File: src/rtl/calc_pkg.sv
// Shared constants and state encoding for the calculator arithmetic unit.
// Latency: n/a (declarations only).
// Backpressure: n/a (declarations only).
package calc_pkg;

  localparam logic [4:0] OP_ADD = 5'h01;
  localparam logic [4:0] OP_SUB = 5'h02;
  localparam logic [4:0] OP_MUL = 5'h03;
  localparam logic [4:0] OP_DIV = 5'h04;

  localparam logic [3:0] DT_SIGNED = 4'h1;

  typedef enum logic [2:0] {
    ST_IDLE,
    ST_ADDSUB,
    ST_MUL,
    ST_DIV,
    ST_DONE
  } state_t;

endpackage

File: src/rtl/calc_alu_div.sv
// Iterative unsigned restoring divider, one quotient bit per clock.
// Latency: start sampled at edge k, W steps at edges k+1..k+W, done pulses in the cycle after edge k+W.
// Backpressure: none; a start while busy restarts the division, so the caller must only start when idle.
//
// Ports:
//   clk, n_rst          clock, async active-low reset
//   start               load dividend/divisor and begin
//   dividend, divisor   unsigned magnitudes
//   done                one-cycle pulse, quotient/remainder valid
//   quotient, remainder results (held until next start)
module calc_alu_div #(
  parameter int W = 16
) (
  input  logic         clk,
  input  logic         n_rst,
  input  logic         start,
  input  logic [W-1:0] dividend,
  input  logic [W-1:0] divisor,
  output logic         done,
  output logic [W-1:0] quotient,
  output logic [W-1:0] remainder
);

  localparam int CW = $clog2(W);

  logic [W-1:0]  rem_q, rem_d;
  logic [W-1:0]  quo_q, quo_d;
  logic [W-1:0]  dvs_q, dvs_d;
  logic [CW-1:0] cnt_q, cnt_d;
  logic          busy_q, busy_d;
  logic          done_q, done_d;

  // Partial remainder with the next dividend bit shifted in; one bit wider
  // than the remainder so the trial compare never overflows.
  logic [W:0] shifted;
  logic       fits;

  always_comb begin
    shifted = {rem_q, quo_q[W-1]};
    fits    = (shifted >= {1'b0, dvs_q});

    rem_d  = rem_q;
    quo_d  = quo_q;
    dvs_d  = dvs_q;
    cnt_d  = cnt_q;
    busy_d = busy_q;
    done_d = 1'b0;

    if (start) begin
      rem_d  = '0;
      quo_d  = dividend;
      dvs_d  = divisor;
      cnt_d  = '0;
      busy_d = 1'b1;
    end else if (busy_q) begin
      // Restoring step: keep the subtraction only when it does not go negative.
      rem_d = fits ? W'(shifted - {1'b0, dvs_q}) : shifted[W-1:0];
      quo_d = {quo_q[W-2:0], fits};
      cnt_d = cnt_q + CW'(1);
      if (cnt_q == CW'(W - 1)) begin
        busy_d = 1'b0;
        done_d = 1'b1;
      end
    end
  end

  always_ff @(posedge clk or negedge n_rst) begin
    if (!n_rst) begin
      rem_q  <= '0;
      quo_q  <= '0;
      dvs_q  <= '0;
      cnt_q  <= '0;
      busy_q <= 1'b0;
      done_q <= 1'b0;
    end else begin
      rem_q  <= rem_d;
      quo_q  <= quo_d;
      dvs_q  <= dvs_d;
      cnt_q  <= cnt_d;
      busy_q <= busy_d;
      done_q <= done_d;
    end
  end

  assign done      = done_q;
  assign quotient  = quo_q;
  assign remainder = rem_q;

endmodule

File: src/rtl/calc_alu.sv
// Calculator arithmetic unit: add/sub/mul/div on two W-bit operands, 2W-bit result.
// Latency: add/sub/invalid done 2 cycles after start edge k (after edge k+1); mul/div after edge k+17.
// Backpressure: none; starts are accepted only in IDLE, everything else while busy is ignored.
//
// Ports:
//   clk, n_rst    clock, async active-low reset
//   dtype         4'h1 signed, anything else unsigned
//   operator      5'h01 add, 5'h02 sub, 5'h03 mul, 5'h04 div, others give result 0
//   src1, src2    operands (latched on the parser_done rising edge)
//   parser_done   level; its 0->1 transition starts an operation
//   alu_done      one-cycle pulse when calc_res is updated
//   calc_res      result, held until the next completion
module calc_alu
  import calc_pkg::*;
#(
  parameter int W = 16
) (
  input  logic           clk,
  input  logic           n_rst,
  input  logic [3:0]     dtype,
  input  logic [4:0]     operator,
  input  logic [W-1:0]   src1,
  input  logic [W-1:0]   src2,
  input  logic           parser_done,
  output logic           alu_done,
  output logic [2*W-1:0] calc_res
);

  localparam int CW = $clog2(W + 1);

  state_t         state_q, state_d;
  logic           pdone_dly_q, pdone_dly_d;
  logic           sgn_q, sgn_d;
  logic [4:0]     op_q, op_d;
  logic [W-1:0]   src1_q, src1_d;
  logic [W-1:0]   src2_q, src2_d;
  logic           alu_done_q, alu_done_d;
  logic [2*W-1:0] calc_res_q, calc_res_d;
  logic [CW-1:0]  cnt_q, cnt_d;

  // Multiplier datapath: {mul_hi, mul_lo} is the shifting product register.
  // mul_hi carries one extra bit for the add carry (unsigned) or to keep the
  // Booth partial product exact when the multiplicand is the most negative value.
  logic [W:0]     mul_hi_q, mul_hi_d;
  logic [W-1:0]   mul_lo_q, mul_lo_d;
  logic           mul_qm1_q, mul_qm1_d;

  logic           start;
  logic           sgn_in;
  logic [W-1:0]   src1_mag, src2_mag;
  logic           div_start;
  logic           div_done;
  logic [W-1:0]   div_quo, div_rem;

  logic [W:0]     m_ext;
  logic [W:0]     mul_sum;
  logic [2*W-1:0] a_ext, b_ext;
  logic [W-1:0]   quo_res, rem_res;

  calc_alu_div #(.W(W)) u_div (
    .clk       (clk),
    .n_rst     (n_rst),
    .start     (div_start),
    .dividend  (src1_mag),
    .divisor   (src2_mag),
    .done      (div_done),
    .quotient  (div_quo),
    .remainder (div_rem)
  );

  always_comb begin
    // Start uses the live inputs so the divider can load on the same edge
    // that the operands are latched here.
    start    = parser_done && !pdone_dly_q && (state_q == ST_IDLE);
    sgn_in   = (dtype == DT_SIGNED);
    src1_mag = (sgn_in && src1[W-1]) ? -src1 : src1;
    src2_mag = (sgn_in && src2[W-1]) ? -src2 : src2;

    // Add/sub operand extension.
    a_ext = sgn_q ? {{W{src1_q[W-1]}}, src1_q} : {{W{1'b0}}, src1_q};
    b_ext = sgn_q ? {{W{src2_q[W-1]}}, src2_q} : {{W{1'b0}}, src2_q};

    // One multiply step: Booth recoding of {lo[0], q-1} when signed,
    // plain conditional add of the multiplicand when unsigned.
    m_ext = sgn_q ? {src1_q[W-1], src1_q} : {1'b0, src1_q};
    if (sgn_q) begin
      case ({mul_lo_q[0], mul_qm1_q})
        2'b01:   mul_sum = mul_hi_q + m_ext;
        2'b10:   mul_sum = mul_hi_q - m_ext;
        default: mul_sum = mul_hi_q;
      endcase
    end else begin
      mul_sum = mul_lo_q[0] ? (mul_hi_q + m_ext) : mul_hi_q;
    end

    // Divider returns magnitudes; restore signs from the latched operands.
    quo_res = (sgn_q && (src1_q[W-1] ^ src2_q[W-1])) ? -div_quo : div_quo;
    rem_res = (sgn_q && src1_q[W-1]) ? -div_rem : div_rem;

    state_d     = state_q;
    pdone_dly_d = parser_done;
    sgn_d       = sgn_q;
    op_d        = op_q;
    src1_d      = src1_q;
    src2_d      = src2_q;
    alu_done_d  = 1'b0;
    calc_res_d  = calc_res_q;
    cnt_d       = cnt_q;
    mul_hi_d    = mul_hi_q;
    mul_lo_d    = mul_lo_q;
    mul_qm1_d   = mul_qm1_q;
    div_start   = 1'b0;

    case (state_q)
      ST_IDLE: begin
        if (start) begin
          sgn_d     = sgn_in;
          op_d      = operator;
          src1_d    = src1;
          src2_d    = src2;
          cnt_d     = '0;
          mul_hi_d  = '0;
          mul_lo_d  = src2;
          mul_qm1_d = 1'b0;
          case (operator)
            OP_MUL: state_d = ST_MUL;
            OP_DIV: begin
              state_d   = ST_DIV;
              div_start = 1'b1;
            end
            default: state_d = ST_ADDSUB;
          endcase
        end
      end

      ST_ADDSUB: begin
        case (op_q)
          OP_ADD:  calc_res_d = a_ext + b_ext;
          OP_SUB:  calc_res_d = a_ext - b_ext;
          default: calc_res_d = '0;
        endcase
        alu_done_d = 1'b1;
        state_d    = ST_DONE;
      end

      ST_MUL: begin
        if (cnt_q == CW'(W)) begin
          calc_res_d = {mul_hi_q[W-1:0], mul_lo_q};
          alu_done_d = 1'b1;
          state_d    = ST_DONE;
        end else begin
          // Shift right by one; top bit is the sign (Booth) or zero (unsigned,
          // where the sum never exceeds W+1 bits).
          mul_hi_d  = {sgn_q & mul_sum[W], mul_sum[W:1]};
          mul_lo_d  = {mul_sum[0], mul_lo_q[W-1:1]};
          mul_qm1_d = mul_lo_q[0];
          cnt_d     = cnt_q + CW'(1);
        end
      end

      ST_DIV: begin
        if (div_done) begin
          if (src2_q == '0) begin
            calc_res_d = {src1_q, {W{1'b1}}};
          end else begin
            calc_res_d = {rem_res, quo_res};
          end
          alu_done_d = 1'b1;
          state_d    = ST_DONE;
        end
      end

      ST_DONE: state_d = ST_IDLE;

      default: state_d = ST_IDLE;
    endcase
  end

  always_ff @(posedge clk or negedge n_rst) begin
    if (!n_rst) begin
      state_q     <= ST_IDLE;
      pdone_dly_q <= 1'b0;
      sgn_q       <= 1'b0;
      op_q        <= '0;
      src1_q      <= '0;
      src2_q      <= '0;
      alu_done_q  <= 1'b0;
      calc_res_q  <= '0;
      cnt_q       <= '0;
      mul_hi_q    <= '0;
      mul_lo_q    <= '0;
      mul_qm1_q   <= 1'b0;
    end else begin
      state_q     <= state_d;
      pdone_dly_q <= pdone_dly_d;
      sgn_q       <= sgn_d;
      op_q        <= op_d;
      src1_q      <= src1_d;
      src2_q      <= src2_d;
      alu_done_q  <= alu_done_d;
      calc_res_q  <= calc_res_d;
      cnt_q       <= cnt_d;
      mul_hi_q    <= mul_hi_d;
      mul_lo_q    <= mul_lo_d;
      mul_qm1_q   <= mul_qm1_d;
    end
  end

  assign alu_done = alu_done_q;
  assign calc_res = calc_res_q;

endmodule

File: config.mk
export PLATFORM = ihp-sg13g2
export DESIGN_NAME = calc_alu
export DESIGN_NICKNAME = d
export VERILOG_FILES = /design/src/rtl/calc_pkg.sv /design/src/rtl/calc_alu_div.sv /design/src/rtl/calc_alu.sv
export SDC_FILE = /design/constraint.sdc
export NUM_CORES = 1
export LEC_CHECK = 0
export BUFFER_PORTS_ARGS = -buffer_cell sg13g2_buf_2
export CAP_MARGIN = 20
export CORE_UTILIZATION = 55
export CTS_CLUSTER_DIAMETER = 80
export DETAILED_ROUTE_END_ITERATION = 12
export PLACE_DENSITY = 0.74
export SYNTH_ARGS = -nofsm -noshare
export SYNTH_HDL_FRONTEND = slang
export SYNTH_HIERARCHICAL = 1
export SYNTH_SLANG_ARGS = --single-unit
File: constraint.sdc
create_clock -name clk -period 6.2 [get_ports clk]
set_input_delay 1.24 -clock clk [delete_from_list [all_inputs] [get_ports clk]]
set_output_delay 1.24 -clock clk [all_outputs]
set_load 0.01 [all_outputs]
# [After elaboration in Yosys (flattened, before gate mapping)]
# Index checks and enable logic that the tools add are counted.
[op_classes] eq_ne=16 n_addsub=11 n_mux=51 n_lt_le_gt_ge=1 n_bitwise=2 n_reduce_logical=16
[ops] op="$mux 16" n=11
[ops] op="$mux 32" n=5
[ops] op="$pmux 32 s3" n=1
[ops] op="$mux 17" n=5
[ops] op="$pmux 17 s2" n=2
[ops] op="$neg 16->16" n=4
[ops] op="$pmux 32 s2" n=1
[ops] op="$add 32x32->32" n=1
[ops] op="$pmux 16 s2" n=1
[ops] op="$sub 32x32->32" n=1
[ops] op="$add 17x17->17" n=1
[ops] op="$ge 17x16->1" n=1
[ops] op="$sub 17x17->17" n=1
[ops] op="$logic_not 16->1" n=1
[ops] op="$sub 16x16->16" n=1
[ops] op="$mux 1" n=13
[ops] op="$pmux 3 s4" n=1
[ops] op="$eq 5x2->1 const B" n=2
[ops] op="$mux 5" n=2
[ops] op="$pmux 5 s2" n=1
[ops] op="$mux 3" n=3
[ops] op="$reduce_and 3->1" n=3
[ops] op="$mux 4" n=2
[ops] op="$eq 3x2->1 const B" n=2
[ops] op="23 further kinds" n=31
[word_totals] word_cells=115 input_bits=44 out_inout_bits=33 ff_bits=168

# [Longest topological paths before layout]
# Gate-level depths: netlist of run 1.
[depth] word_depth=7 mapped_depth=18 mapped_depth_nobuf=14

# [Hierarchy]
# Netlist of run 1, hierarchy kept.
[modules_own_cells] module="calc_alu" area_per_inst_um2=18272.0 instances=1 cells_each=1425
[modules_own_cells] module="calc_alu_div" area_per_inst_um2=6242.9 instances=1 cells_each=426

# [Worst setup path after synthesis of run 1]
# Ideal clock, no wire load.
[synth_path] kind="input port to flip-flop" startpoint="input port src2[2]" endpoint="register u_div.dvs_q[15]" setup_time_ns=0.128 required_time_ns=6.072 path_buffers=0 setup_slack_ns=3.435 path_stages=14 t_arrival_ns=2.637 cell_sequence="nor3_1 -> nor2b_1 -> nor2b_1 -> nor2b_1 -> nor2b_1 -> nand2b_1 -> nor3_1 -> nand2b_1 -> nor3_1 -> nand2_1 -> o21ai_1 -> and2_1 -> nand2_1 -> o21ai_1"
[synth_between] elab_chain_cells=2
[synth_lines] element="start, declared" line="calc_alu.sv:23" source="input logic [W-1:0] src2,"
[synth_lines] element="$neg 16->16" line="calc_alu.sv:77" source="src2_mag = (sgn_in && src2[W-1]) ? -src2 : src2;"
[synth_lines] element="$mux 16" line="calc_alu.sv:77"
[synth_lines] element="via src2_mag[15]" line="calc_alu.sv:50" source="logic [W-1:0] src1_mag, src2_mag;"
[synth_lines] element="end signal, assigned" line="calc_alu_div.sv:78" source="dvs_q <= dvs_d;"
[synth_lines] element="end, declared" line="calc_alu_div.sv:28" source="logic [W-1:0] dvs_q, dvs_d;"
# The timed path passes the listed nets, and every way through them passes these cells.
# A chain may end at the register's enable or synchronous reset.

# [Final worst setup path of run 1]
[layout_path] startpoint="register op_q[1]" endpoint="register calc_res_q[16] (netlist: calc_res[16])"
[layout_between] elab_chain_cells=3 elab_cells_between_ends=4
[layout_lines] element="start, declared" line="calc_alu.sv:34" source="logic [4:0] op_q, op_d;"
[layout_lines] element="start signal, assigned" line="calc_alu.sv:197" source="op_q <= op_d;"
[layout_lines] element="$eq 5x2->1 or $eq 5x1->1 (tied branches)" line="calc_alu.sv:137" source="case (op_q)"
[layout_lines] element="$pmux 32 s2 *" line="calc_alu.sv:137"
[layout_lines] element="$pmux 32 s3 *" line="calc_alu.sv:114" source="case (state_q)"
[layout_lines] element="end signal, assigned" line="calc_alu.sv:201" source="calc_res_q <= calc_res_d;"
[layout_lines] element="end, declared" line="calc_alu.sv:38" source="logic [2*W-1:0] calc_res_q, calc_res_d;"
# Every way passes the cells marked *; elsewhere a longest branch is shown, timed or not.

==> run_results.csv, run 1 <==
group,metric,value,unit
route,vias,13756,
clocking,clk_pin_slew,30,ps
clocking,cts_tree,"built",
timing,finalSetupViolations,0,
pwr,peakVddDrop,10.77,mV
pwr,powerDensity,246.1,nW/um2
route,via_per_inst,6.878,
clocking,cts.path.max_buffers,3,
floorplanning,dieArea,60580,um2
finish,diodes,0,
floorplanning,core-area,43810,um2
worst_setup_path,worstSetupPathType,"reg2reg",
worst_setup_path,cp_data_required_time,6410,ps
logic_synthesis,yosysTopAreaCellShare,33.57,%
floorplanning,initial_core_util,55.97,%
logic_synthesis,yosys_warnings,4,
logic_synthesis,syn-cell-area,24520,um2
route,antenna_left,0,
timing,finalSetupTns,0,ps
worst_setup_path,path_buf_inv,2,
logic_synthesis,synth-seq-cells,168,
floorplanning,die_h,246.1,um
worst_setup_path,worstPathMaxFanout,8,
route,drt-initial-drc-count,1096,
timing,fin_skew,10.01,ps
timing,rsz0062_at_grt,"no",
worst_setup_path,crit_path_max_incr_delay,370,ps
worst_setup_path,reg2reg_depth,14,
floorplanning,num_rows,55,
route,wl_per_cell,29.24,um
timing,min_period,3203,ps
global_route,grt_start_max_net_pins,17,
finish,syn_to_final_growth,9.006,%
logic_synthesis,yosys.area.top_type,"dfrbpq_1",
pwr,p_leak,1217,nW
finish,nNetsFinal,2038,
logic_synthesis,syn_inst,1851,
worst_setup_path,cp-end-kind,"flop",
worst_setup_path,cp.depth,14,
worst_setup_path,worstPathCellList,"nor2b_1 > nand2_1 > buf_1 > buf_1 > a21oi_1 > or2_1 > a221oi_1 > and2_1 > o21ai_1 > nand2_1 > o21ai_1 > a221oi_1 > or4_1 > a221oi_1",
timing,slew_headroom,66.78,%
timing,final-max-slew-violation-count,0,
global_route,grt_pass1_wl,89120,um
worst_hold_path,holdPathStages,2,
logic_synthesis,seq_area_frac_synth,33.57,%
clocking,cts_htree_levels,5,
global_route,grt_remaining_overflow,0,
run,max-cap-violations,0,
worst_setup_path,path_delay_family,"simple AND/OR/NAND/NOR gates",
timing,period_share,51.66,%
global_route,grt_pass1_vias,12823,
logic_synthesis,synth_area_leaders,"dfrbpq_1, o21ai_1, xnor2_1, nand2_1, a21oi_1",
worst_setup_path,cp-start-kind,"flop",
clocking,insertion_delay,380,ps
place,gp_congestion,0.5241,
floorplanning,chipWidth,246.1,um
timing,fmax,312.2,MHz
status,run_status,"complete, but fails checks",
clocking,ctsHoldBuffers,0,
place,io_buffers,76,
floorplanning,ios,77,
timing,drv_fanout,1,
route,drc,0,
clocking,cts_buffers,49,
worst_hold_path,min_path_type,"reg2reg",
timing,finalHoldViolCount,0,
finish,drive_gt1_share,7.050,%
route,drt_wl_total,58480,um
worst_setup_path,crit_slowest_cell,"nor2b_1",
clocking,cts_root_buf,"buf_8",
logic_synthesis,synth_cell_types,39,
worst_setup_path,crit_top_cell,"a221oi_1",
timing,worstMarginPinSlew,832.9,ps
global_route,grt.total_usage,12.57,%
route,firstDrtPassIters,5,
status,violations,"max-fanout violations",
clocking,cts_setup_buffers,0,
logic_synthesis,syn_avg_cell_area,13.25,um2
timing,timing.hold.ws,287.6,ps
floorplanning,taps,0,
clocking,cts-resized-gates,0,
logic_synthesis,synthesis.nets,1895,
worst_setup_path,critical_path_arrival,3420,ps
clocking,cts.sinks,168,
global_route,antenna_found_initial,0,
place,hpwl,46980,um
[cell families (layout without fill, tap and decap cells)]
family | count (synthesis) | in the layout | share of synthesized area (%)
buffers and inverters | 258 | 407 | 7.453
XOR/XNOR | 146 | 146 | 8.645
multiplexers | 64 | 64 | 4.744
AND/OR/NAND/NOR | 740 | 740 | 26.22
AO/OA/AOI/OAI | 475 | 475 | 19.37
flip-flops | 168 | 168 | 33.57
[worst paths after layout]
path / slack, ps / start / end
worst max-delay path: 3000 / op_q[1] / calc_res[16]
worst min-delay path: 290 / mul_lo_q[3] / mul_lo_q[3]
worst max register to register: 3000 / op_q[1] / calc_res[16]
worst min register to register: 290 / mul_lo_q[3] / mul_lo_q[3]
max in group asynchronous: 3940 / n_rst / calc_res[24]
min in group asynchronous: 1090 / n_rst / u_div/busy_q
[stage by stage]
stage | cells | util (%) | total power, mW | setup WS, ps | instance area, um2
after floorplan | 1851 | - | 4.568 | 3435 | 24520
after global placement | 1943 | 57.47 | 5.279 | 2823 | 25180
after CTS | 2000 | 61.01 | 6.519 | 3132 | 26730
final | 2000 | 61.01 | 6.576 | 2997 | 26730
after global routing | 2000 | 61.01 | 6.957 | 2854 | 26730
after detailed placement | 1943 | 57.47 | 5.359 | 2753 | 25180
[cell type report]
type	count	area, um2
fillers	2355	17080
clock buffers	49	1504
clock inverters	8	43.55
multi-input cells	1425	14460
inverters	106	578.8
repair buffers	244	1909
flip-flops and latches	168	8230
[cell usage after synthesis]
cell	count
nor2_1	154
mux2_1	63
a21o_1	27
nand3_1	61
xor2_1	45
a221oi_1	34
and2_1	59
buf_4	6
nand2b_1	50
a21oi_1	137
nand2_2	1
o21ai_1	193
inv_2	1
nor3_2	3
nand2_1	192
nand3b_1	8
and4_1	6
buf_8	2
a22oi_1	82
nor2b_1	42
dfrbpq_1	168
xnor2_1	101
or4_1	10
nor4_1	24
buf_2	17
or4_2	1
nor4_2	2
and3_1	9
nor2b_2	2
nor3_1	57
or2_1	20
mux2_2	1
buf_16	1
nand4_1	28
inv_1	105
nor2_2	3
or3_1	8
a21oi_2	2
buf_1	126
[flip-flops by register name (all words and copies together), names as in the netlist, 16 cells and up]
name and flops:
src1_q 16, mul_lo_q 16, mul_hi_q 17, calc_res 32, u_div/quotient 16, src2_q 16, u_div/dvs_q 16, u_div/remainder 16
[cells in the final DEF, fill, tap and decap left out]
master / count
buf_8: 33
nor2b_2: 2
nand4_1: 28
mux2_1: 63
buf_2: 76
inv_2: 1
and3_1: 9
nor2b_1: 42
inv_1: 113
buf_16: 16
nor3_2: 3
nand3_1: 61
nor4_2: 2
dfrbpq_1: 168
or4_1: 10
or2_1: 20
nor2_2: 3
and4_1: 6
or4_2: 1
o21ai_1: 193
a21o_1: 27
mux2_2: 1
nor3_1: 57
or3_1: 8
a21oi_2: 2
nand2_2: 1
a22oi_1: 82
nand2b_1: 50
nand2_1: 192
buf_1: 168
nand3b_1: 8
nor4_1: 24
a221oi_1: 34
xor2_1: 45
a21oi_1: 137
nor2_1: 154
and2_1: 59
xnor2_1: 101
[tightest hold or removal path, stage by stage (launching register included)]
cell and delay [ps]:
dfrbpq_1 180, nand2_1 40, o21ai_1 40
[routing by layer]
metal   wire length (um)  vias up  GRT usage, %
Metal1                 -     6780             -
Metal2             28780     6354         32.16
Metal3             24980      613         18.95
Metal4              4679        9        0.6750
Metal5                40        -             0
[report_power, final]
group | internal [mW] | switching [mW] | total [mW]
Clock | 0.769 | 0.381 | 1.15
Combinational | 1.18 | 1.79 | 2.98
Sequential | 2.09 | 0.355 | 2.45
Total | 4.04 | 2.53 | 6.58
Power figures use the tool's default switching activity.
==> run 2, diff against run 1 <==
--- a/config.mk
+++ b/config.mk
@@ -5,12 +5,13 @@
 export SDC_FILE = /design/constraint.sdc
 export NUM_CORES = 1
 export LEC_CHECK = 0
+export ABC_AREA = 1
 export BUFFER_PORTS_ARGS = -buffer_cell sg13g2_buf_2
 export CAP_MARGIN = 20
 export CORE_UTILIZATION = 55
 export CTS_CLUSTER_DIAMETER = 80
 export DETAILED_ROUTE_END_ITERATION = 12
-export PLACE_DENSITY = 0.74
+export PLACE_DENSITY = 0.78
 export SYNTH_ARGS = -nofsm -noshare
 export SYNTH_HDL_FRONTEND = slang
 export SYNTH_HIERARCHICAL = 1
==> constraint.sdc (replaced) <==
create_clock -name clk -period 2.9 [get_ports clk]
set_input_delay 0.58 -clock clk [delete_from_list [all_inputs] [get_ports clk]]
set_output_delay 0.58 -clock clk [all_outputs]
set_load 0.01 [all_outputs]
==> run 2 against run 1 <==
  * The run still ends with max-fanout violations unresolved
  * Global-route usage shrank 1.1 points
  * Maximum frequency rose by 21%
  * Clock-buffer cell count stayed put
==> run_results.csv, run 2 <==
group,metric,value,unit
status,run_status,"complete, but fails checks",
status,violations,"max-fanout violations",
route,vias,11612,
clocking,insertion_delay,380,ps
clocking,cts_setup_buffers,0,
global_route,antenna_found_initial,0,
floorplanning,ios,77,
logic_synthesis,yosys_warnings,4,
global_route,grt_remaining_overflow,0,
worst_hold_path,worstHoldEndpoint,"calc_res[4]",
pwr,peakVddDrop,9.055,mV
logic_synthesis,synth_common_cells,"nand2_1, nor2_1, inv_1",
clocking,cts-resized-gates,0,
global_route,grt_pass1_wl,73390,um
logic_synthesis,syn-cell-area,21640,um2
place,post-place-cells,1817,
route,drt-initial-drc-count,816,
clocking,cts_htree_levels,5,
timing,min_period,2639,ps
floorplanning,core-area,38870,um2
logic_synthesis,yosysTopAreaCellShare,38.03,%
worst_setup_path,cp.depth,27,
route,firstDrtPassIters,4,
floorplanning,die_h,233.4,um
logic_synthesis,syn_inst,1695,
logic_synthesis,syn_avg_cell_area,12.77,um2
floorplanning,dieArea,54460,um2
place,gp_congestion,0.5190,
worst_setup_path,crit_top_cell,"nand2_2",
place,hpwl,37950,um
logic_synthesis,synth-seq-cells,168,
finish,layout_commonest_cell,"nand2_1",
global_route,grt.total_usage,11.46,%
worst_setup_path,reg2reg_depth,27,
finish,fin_util,61.95,%
floorplanning,chipWidth,233.4,um
route,antenna_left,0,
worst_setup_path,worstSetupPathType,"reg2reg",
timing,period_share,91.01,%
floorplanning,taps,0,
timing,worstMarginPinSlew,396.3,ps
place,io_buffers,76,
finish,drive_gt1_share,12.43,%
route,wl_per_cell,25.30,um
timing,fin_skew,14.10,ps
timing,finalSetupTns,0,ps
worst_setup_path,crit_path_max_incr_delay,200,ps
global_route,grt_start_max_net_pins,17,
worst_setup_path,path_buf_inv,1,
worst_setup_path,cp_data_required_time,3150,ps
finish,fin_cells,1874,
worst_setup_path,timing.rr.end,"calc_res[30]",
worst_setup_path,reg2reg_from,"op_q[3]",
timing,timing.hold.ws,289.9,ps
pwr,p_sw_share,36.82,%
worst_setup_path,crit_slowest_cell,"nand3_1",
finish,syn_to_final_growth,11.29,%
route,via_per_inst,6.196,
finish,nNetsFinal,1912,
logic_synthesis,seq_area_frac_synth,38.03,%
worst_setup_path,path_delay_family,"simple AND/OR/NAND/NOR gates",
pwr,powerDensity,541.6,nW/um2
pwr,combPwrFrac,41.5,%
timing,drv_fanout,1,
finish,largest_reg_flops,32,
timing,rsz0062_at_grt,"no",
worst_hold_path,min_path_type,"reg2reg",
worst_setup_path,cp-start-kind,"flop",
worst_setup_path,cp-end-kind,"flop",
timing,final-max-slew-violation-count,0,
pwr,p_leak,1056,nW
pwr,total_power,13.04,mW
clocking,cts_buffers,49,
clocking,cts.sinks,168,
global_route,grt_pass1_vias,11116,
pwr,seq_power_share,39.8,%
worst_hold_path,hp-start,"calc_res[4]",
worst_setup_path,r2r_slack,260,ps
floorplanning,initial_core_util,55.67,%
route,drt_wl_total,47410,um
worst_setup_path,worstPathMaxFanout,8,
finish,layout_common_cells,"nand2_1, inv_1, nor2_1, dfrbpq_1, a21oi_1",
pwr,p_int,8.240,mW
timing,fmax,378.9,MHz
logic_synthesis,synth_cell_types,32,
logic_synthesis,synth_most_common_cell,"nand2_1",
logic_synthesis,synth_area_leaders,"dfrbpq_1, nand2_1, nor2_1, a21oi_1, inv_1",
logic_synthesis,yosys.area.top_type,"dfrbpq_1",
floorplanning,num_rows,52,
route,drc,0,
pwr,power.share.clock,18.6,%
clocking,cts.path.max_buffers,3,
timing,finalSetupViolations,0,
worst_hold_path,holdPathStages,2,
clocking,ctsHoldBuffers,0,
timing,finalHoldViolCount,0,
clocking,cts_tree,"built",
worst_setup_path,critical_path_arrival,2890,ps
logic_synthesis,ys.flop_type,"dfrbpq_1",
finish,diodes,0,
clocking,clk_pin_slew,30,ps
clocking,cts_root_buf,"buf_8",
timing,slew_headroom,84.19,%
pwr,switching_power,4.802,mW
run,max-cap-violations,0,
logic_synthesis,synthesis.nets,1739,
run 2: per-stage QoR:
step | area, um2 | setup slack [ps]
2_1_floorplan | 21640 | 762.5
3_3_place_gp | 22530 | 365.8
3_5_place_dp | 22530 | 298.1
4_1_cts | 24080 | 284.4
5_1_grt | 24080 | 65.73
6_report | 24080 | 260.6
run 2: power by group through the flow:
stage                     clock (mW)  combinational, mW  sequential [mW]
after CTS                       2.44               5.34             5.20
after global routing            2.55               6.03             5.30
after detailed placement           0               5.30             5.22
final                           2.43               5.42             5.19
after floorplan                    0               4.12             4.97
after global placement             0               5.16             5.20
run 2: worst max path at each step:
stage | slack, ps | start | to
after CTS | 280 | op_q[3] | calc_res[30]
after global placement | 370 | op_q[2] | calc_res[30]
after global routing | 70 | op_q[3] | calc_res[30]
after floorplan | 760 | op_q[2] | calc_res[26]
final | 260 | op_q[3] | calc_res[30]
after detailed placement | 300 | op_q[3] | calc_res[30]
run 2: layer usage:
| layer | wire, um | GRT usage, % | vias up |
|---|---|---|---|
| Metal1 | - | - | 5975 |
| Metal2 | 22800 | 27.88 | 5156 |
| Metal3 | 20950 | 18.21 | 473 |
| Metal4 | 3563 | 0.8338 | 8 |
| Metal5 | 99 | 0 | - |
run 2: layout make-up:
class | count | area (um2)
Clock buffer | 49 | 1504
Clock inverter | 8 | 43.55
Fill cell | 2103 | 14790
Inverter | 222 | 1227
Multi-Input combinational cell | 1230 | 11510
Sequential cell | 168 | 8230
Timing Repair Buffer | 197 | 1573
run 2: kinds of logic after synthesis:
family                 Yosys count  share of synthesized area (%)
AND/OR/NAND/NOR                763                          28.63
AO/OA/AOI/OAI                  356                          16.89
XOR/XNOR                        99                          6.641
multiplexers                    12                          1.006
flip-flops                     168                          38.03
buffers and inverters          297                          8.804
run 2: worst reg2reg max path, delay by kind of cell, from the launching register on:
kind,cells,stage delay (ps)
AOI/OAI and AO/OA,2,140
xor gates and xnor gates,1,90
buffers and inverters,1,200
DFF,1,180
and+or+nand+nor,23,1910
==> run 3, diff against run 2 <==
--- a/config.mk
+++ b/config.mk
@@ -5,13 +5,14 @@
 export SDC_FILE = /design/constraint.sdc
 export NUM_CORES = 1
 export LEC_CHECK = 0
-export ABC_AREA = 1
+export ABC_AREA = 0
 export BUFFER_PORTS_ARGS = -buffer_cell sg13g2_buf_2
 export CAP_MARGIN = 20
 export CORE_UTILIZATION = 55
 export CTS_CLUSTER_DIAMETER = 80
+export CTS_CLUSTER_SIZE = 4
 export DETAILED_ROUTE_END_ITERATION = 12
-export PLACE_DENSITY = 0.78
+export PLACE_DENSITY = 0.77
 export SYNTH_ARGS = -nofsm -noshare
 export SYNTH_HDL_FRONTEND = slang
 export SYNTH_HIERARCHICAL = 1
==> run 3 against run 2 <==
  * The flow still finishes with violations (max-fanout violations)
  * Global-route usage is 1.5 points higher
  * Register-to-register slack lost 60 ps
  * Routed wire length rose by 27%
  * Hold slack got worse by 1.6 ps
  * Clock-buffer cell count unchanged
  * Clock power is 2% higher
  * Sequential power hardly changed
  * Final cell count up 7.8%
  * Utilization is 0.54 points lower
  * Clock skew decreased by 2.9 ps
  * Largest cell class unchanged
==> run_results.csv, run 3 (synthesized netlist as in run 1, its figures left out) <==
group,metric,value,unit
status,run_status,"complete, but fails checks",
status,violations,"max-fanout violations",
pwr,p_leak,1203,nW
floorplanning,chipWidth,246.1,um
worst_hold_path,min_path_type,"reg2reg",
place,hpwl,47750,um
route,top_layer_used,"Metal5",
floorplanning,initial_core_util,55.97,%
timing,setup_slack,200.1,ps
finish,syn_to_final_growth,9.739,%
route,vias,14059,
worst_setup_path,reg2reg_from,"op_q[2]",
finish,diodes,0,
finish,post-route-cell-area,26910,um2
timing,fin_skew,11.16,ps
timing,min_period,2700,ps
timing,period_share,93.10,%
route,drc,0,
worst_setup_path,critical_path_arrival,2940,ps
worst_setup_path,worstSetupPathType,"reg2reg",
route,drt_wl_total,60220,um
worst_setup_path,cp-end-kind,"flop",
route,via_per_inst,6.956,
timing,finalSetupTns,0,ps
worst_setup_path,cp-start-kind,"flop",
floorplanning,core-area,43810,um2
route,antenna_left,0,
route,metal4_length,5741,um
route,drt-initial-drc-count,1282,
clocking,cts_root_buf,"buf_8",
worst_setup_path,worstPathCellList,"nor3_2 > nand2_2 > buf_2 > a21oi_1 > or2_1 > a221oi_1 > buf_2 > and2_1 > o21ai_1 > nand4_1 > and4_1 > nor3_2 > nor2_2 > buf_1 > a22oi_1",
floorplanning,die_h,246.1,um
place,gp_congestion,0.5285,
timing,worstMarginPinSlew,468.8,ps
timing,drv_fanout,1,
route,wl_metal2,29080,um
floorplanning,ios,77,
worst_setup_path,crit_path_max_incr_delay,270,ps
timing,final-max-slew-violation-count,0,
place,dpl_cell_area,25330,um2
finish,fin_util,61.42,%
global_route,antenna_found_initial,0,
clocking,clk_pin_slew,30,ps
worst_setup_path,worstPathMaxFanout,8,
clocking,cts_htree_levels,5,
pwr,peakVddDrop,13.79,mV
route,firstDrtPassIters,5,
floorplanning,dieArea,60580,um2
global_route,grt.total_usage,12.92,%
finish,layout_commonest_cell,"o21ai_1",
global_route,grt_start_max_net_pins,17,
floorplanning,num_rows,55,
place,post-place-cells,1962,
clocking,insertion_delay,380,ps
worst_setup_path,path_buf_inv,3,
global_route,grt_pass1_vias,13337,
timing,rsz0062_at_grt,"no",
clocking,cts.sinks,168,
clocking,cts_tree,"built",
finish,fin_cells,2021,
run,max-cap-violations,0,
finish,layout_common_cells,"o21ai_1, nand2_1, buf_1, dfrbpq_1, nor2_1",
worst_setup_path,crit_slowest_cell,"o21ai_1",
worst_setup_path,r2r_slack,200,ps
clocking,cts_buffers,49,
place,io_buffers,76,
clocking,ctsHoldBuffers,0,
worst_setup_path,reg2reg_depth,15,
global_route,grt_pass1_wl,92080,um
route,wl_metal3,25300,um
pwr,powerDensity,526.5,nW/um2
worst_hold_path,worstHoldEndpoint,"mul_lo_q[2]",
worst_setup_path,timing.rr.end,"calc_res[24]",
place,place_ws,87.64,ps
clocking,cts.path.max_buffers,3,
timing,finalSetupViolations,0,
worst_hold_path,hp-start,"mul_lo_q[2]",
finish,nNetsFinal,2059,
worst_setup_path,cp_data_required_time,3140,ps
timing,finalHoldViolCount,0,
pwr,total_power,14.17,mW
timing,fmax,370.4,MHz
floorplanning,taps,0,
finish,drive_gt1_share,7.373,%
route,wl_per_cell,29.80,um
finish,largest_reg_flops,32,
worst_hold_path,holdPathStages,2,
timing,slew_headroom,81.30,%
global_route,grt_remaining_overflow,0,
worst_setup_path,path_delay_family,"simple AND/OR/NAND/NOR gates",
timing,timing.hold.ws,288.4,ps
run 3: cell count changes in the layout (fill, tap and decap cells not counted), moves of 48 or more:
cell / previous run / this run
nand2_1: 303 / 191
inv_1: 222 / 113
o21ai_1: 112 / 193
buf_1: 118 / 184
nor2_1: 218 / 154
and2_1: 4 / 59
mux2_1: 12 / 63
a22oi_1: 34 / 82
run 3: area by class of cell:
| type | count | area (um2) |
|---|---|---|
| Timing Repair Buffer | 265 | 2076 |
| Fill cell | 2340 | 16900 |
| Clock buffer | 49 | 1504 |
| Sequential cell | 168 | 8230 |
| Multi-Input combinational cell | 1425 | 14470 |
| Clock inverter | 8 | 43.55 |
| Inverter | 106 | 578.8 |
run 3: worst max-delay path by stage:
stage | start | endpoint | cells after the start
finish | op_q[2] | calc_res[24] | 15
global route | op_q[1] | calc_res[24] | 15
global placement | op_q[1] | calc_res[26] | 14
CTS | op_q[1] | calc_res[26] | 14
detailed placement | op_q[1] | calc_res[26] | 14
floorplan | src2_q[2] | calc_res[16] | 17
run 3: worst min-delay path, cell delays in order, from the launching register on:
cell and delay (ps):
dfrbpq_1 170, nand2_1 40, o21ai_1 40
run 3: where the power goes:
part / switching (mW) / total, mW / internal (mW)
Sequential: 0.736 / 5.21 / 4.48
Clock: 0.819 / 2.47 / 1.65
Combinational: 3.92 / 6.49 / 2.57
run 3: layer usage:
metal | track usage [%] | vias to the layer above
Metal5 | 0 | -
Metal4 | 1.070 | 13
Metal3 | 19.22 | 697
Metal2 | 33.01 | 6520
Metal1 | - | 6829
run 3: repair_timing:
item                                    CTS  global route
setup buffers                             0             2
endpoints found under the hold margin     0             0
endpoints found under the setup margin    0            16
gates resized for setup                   0             3
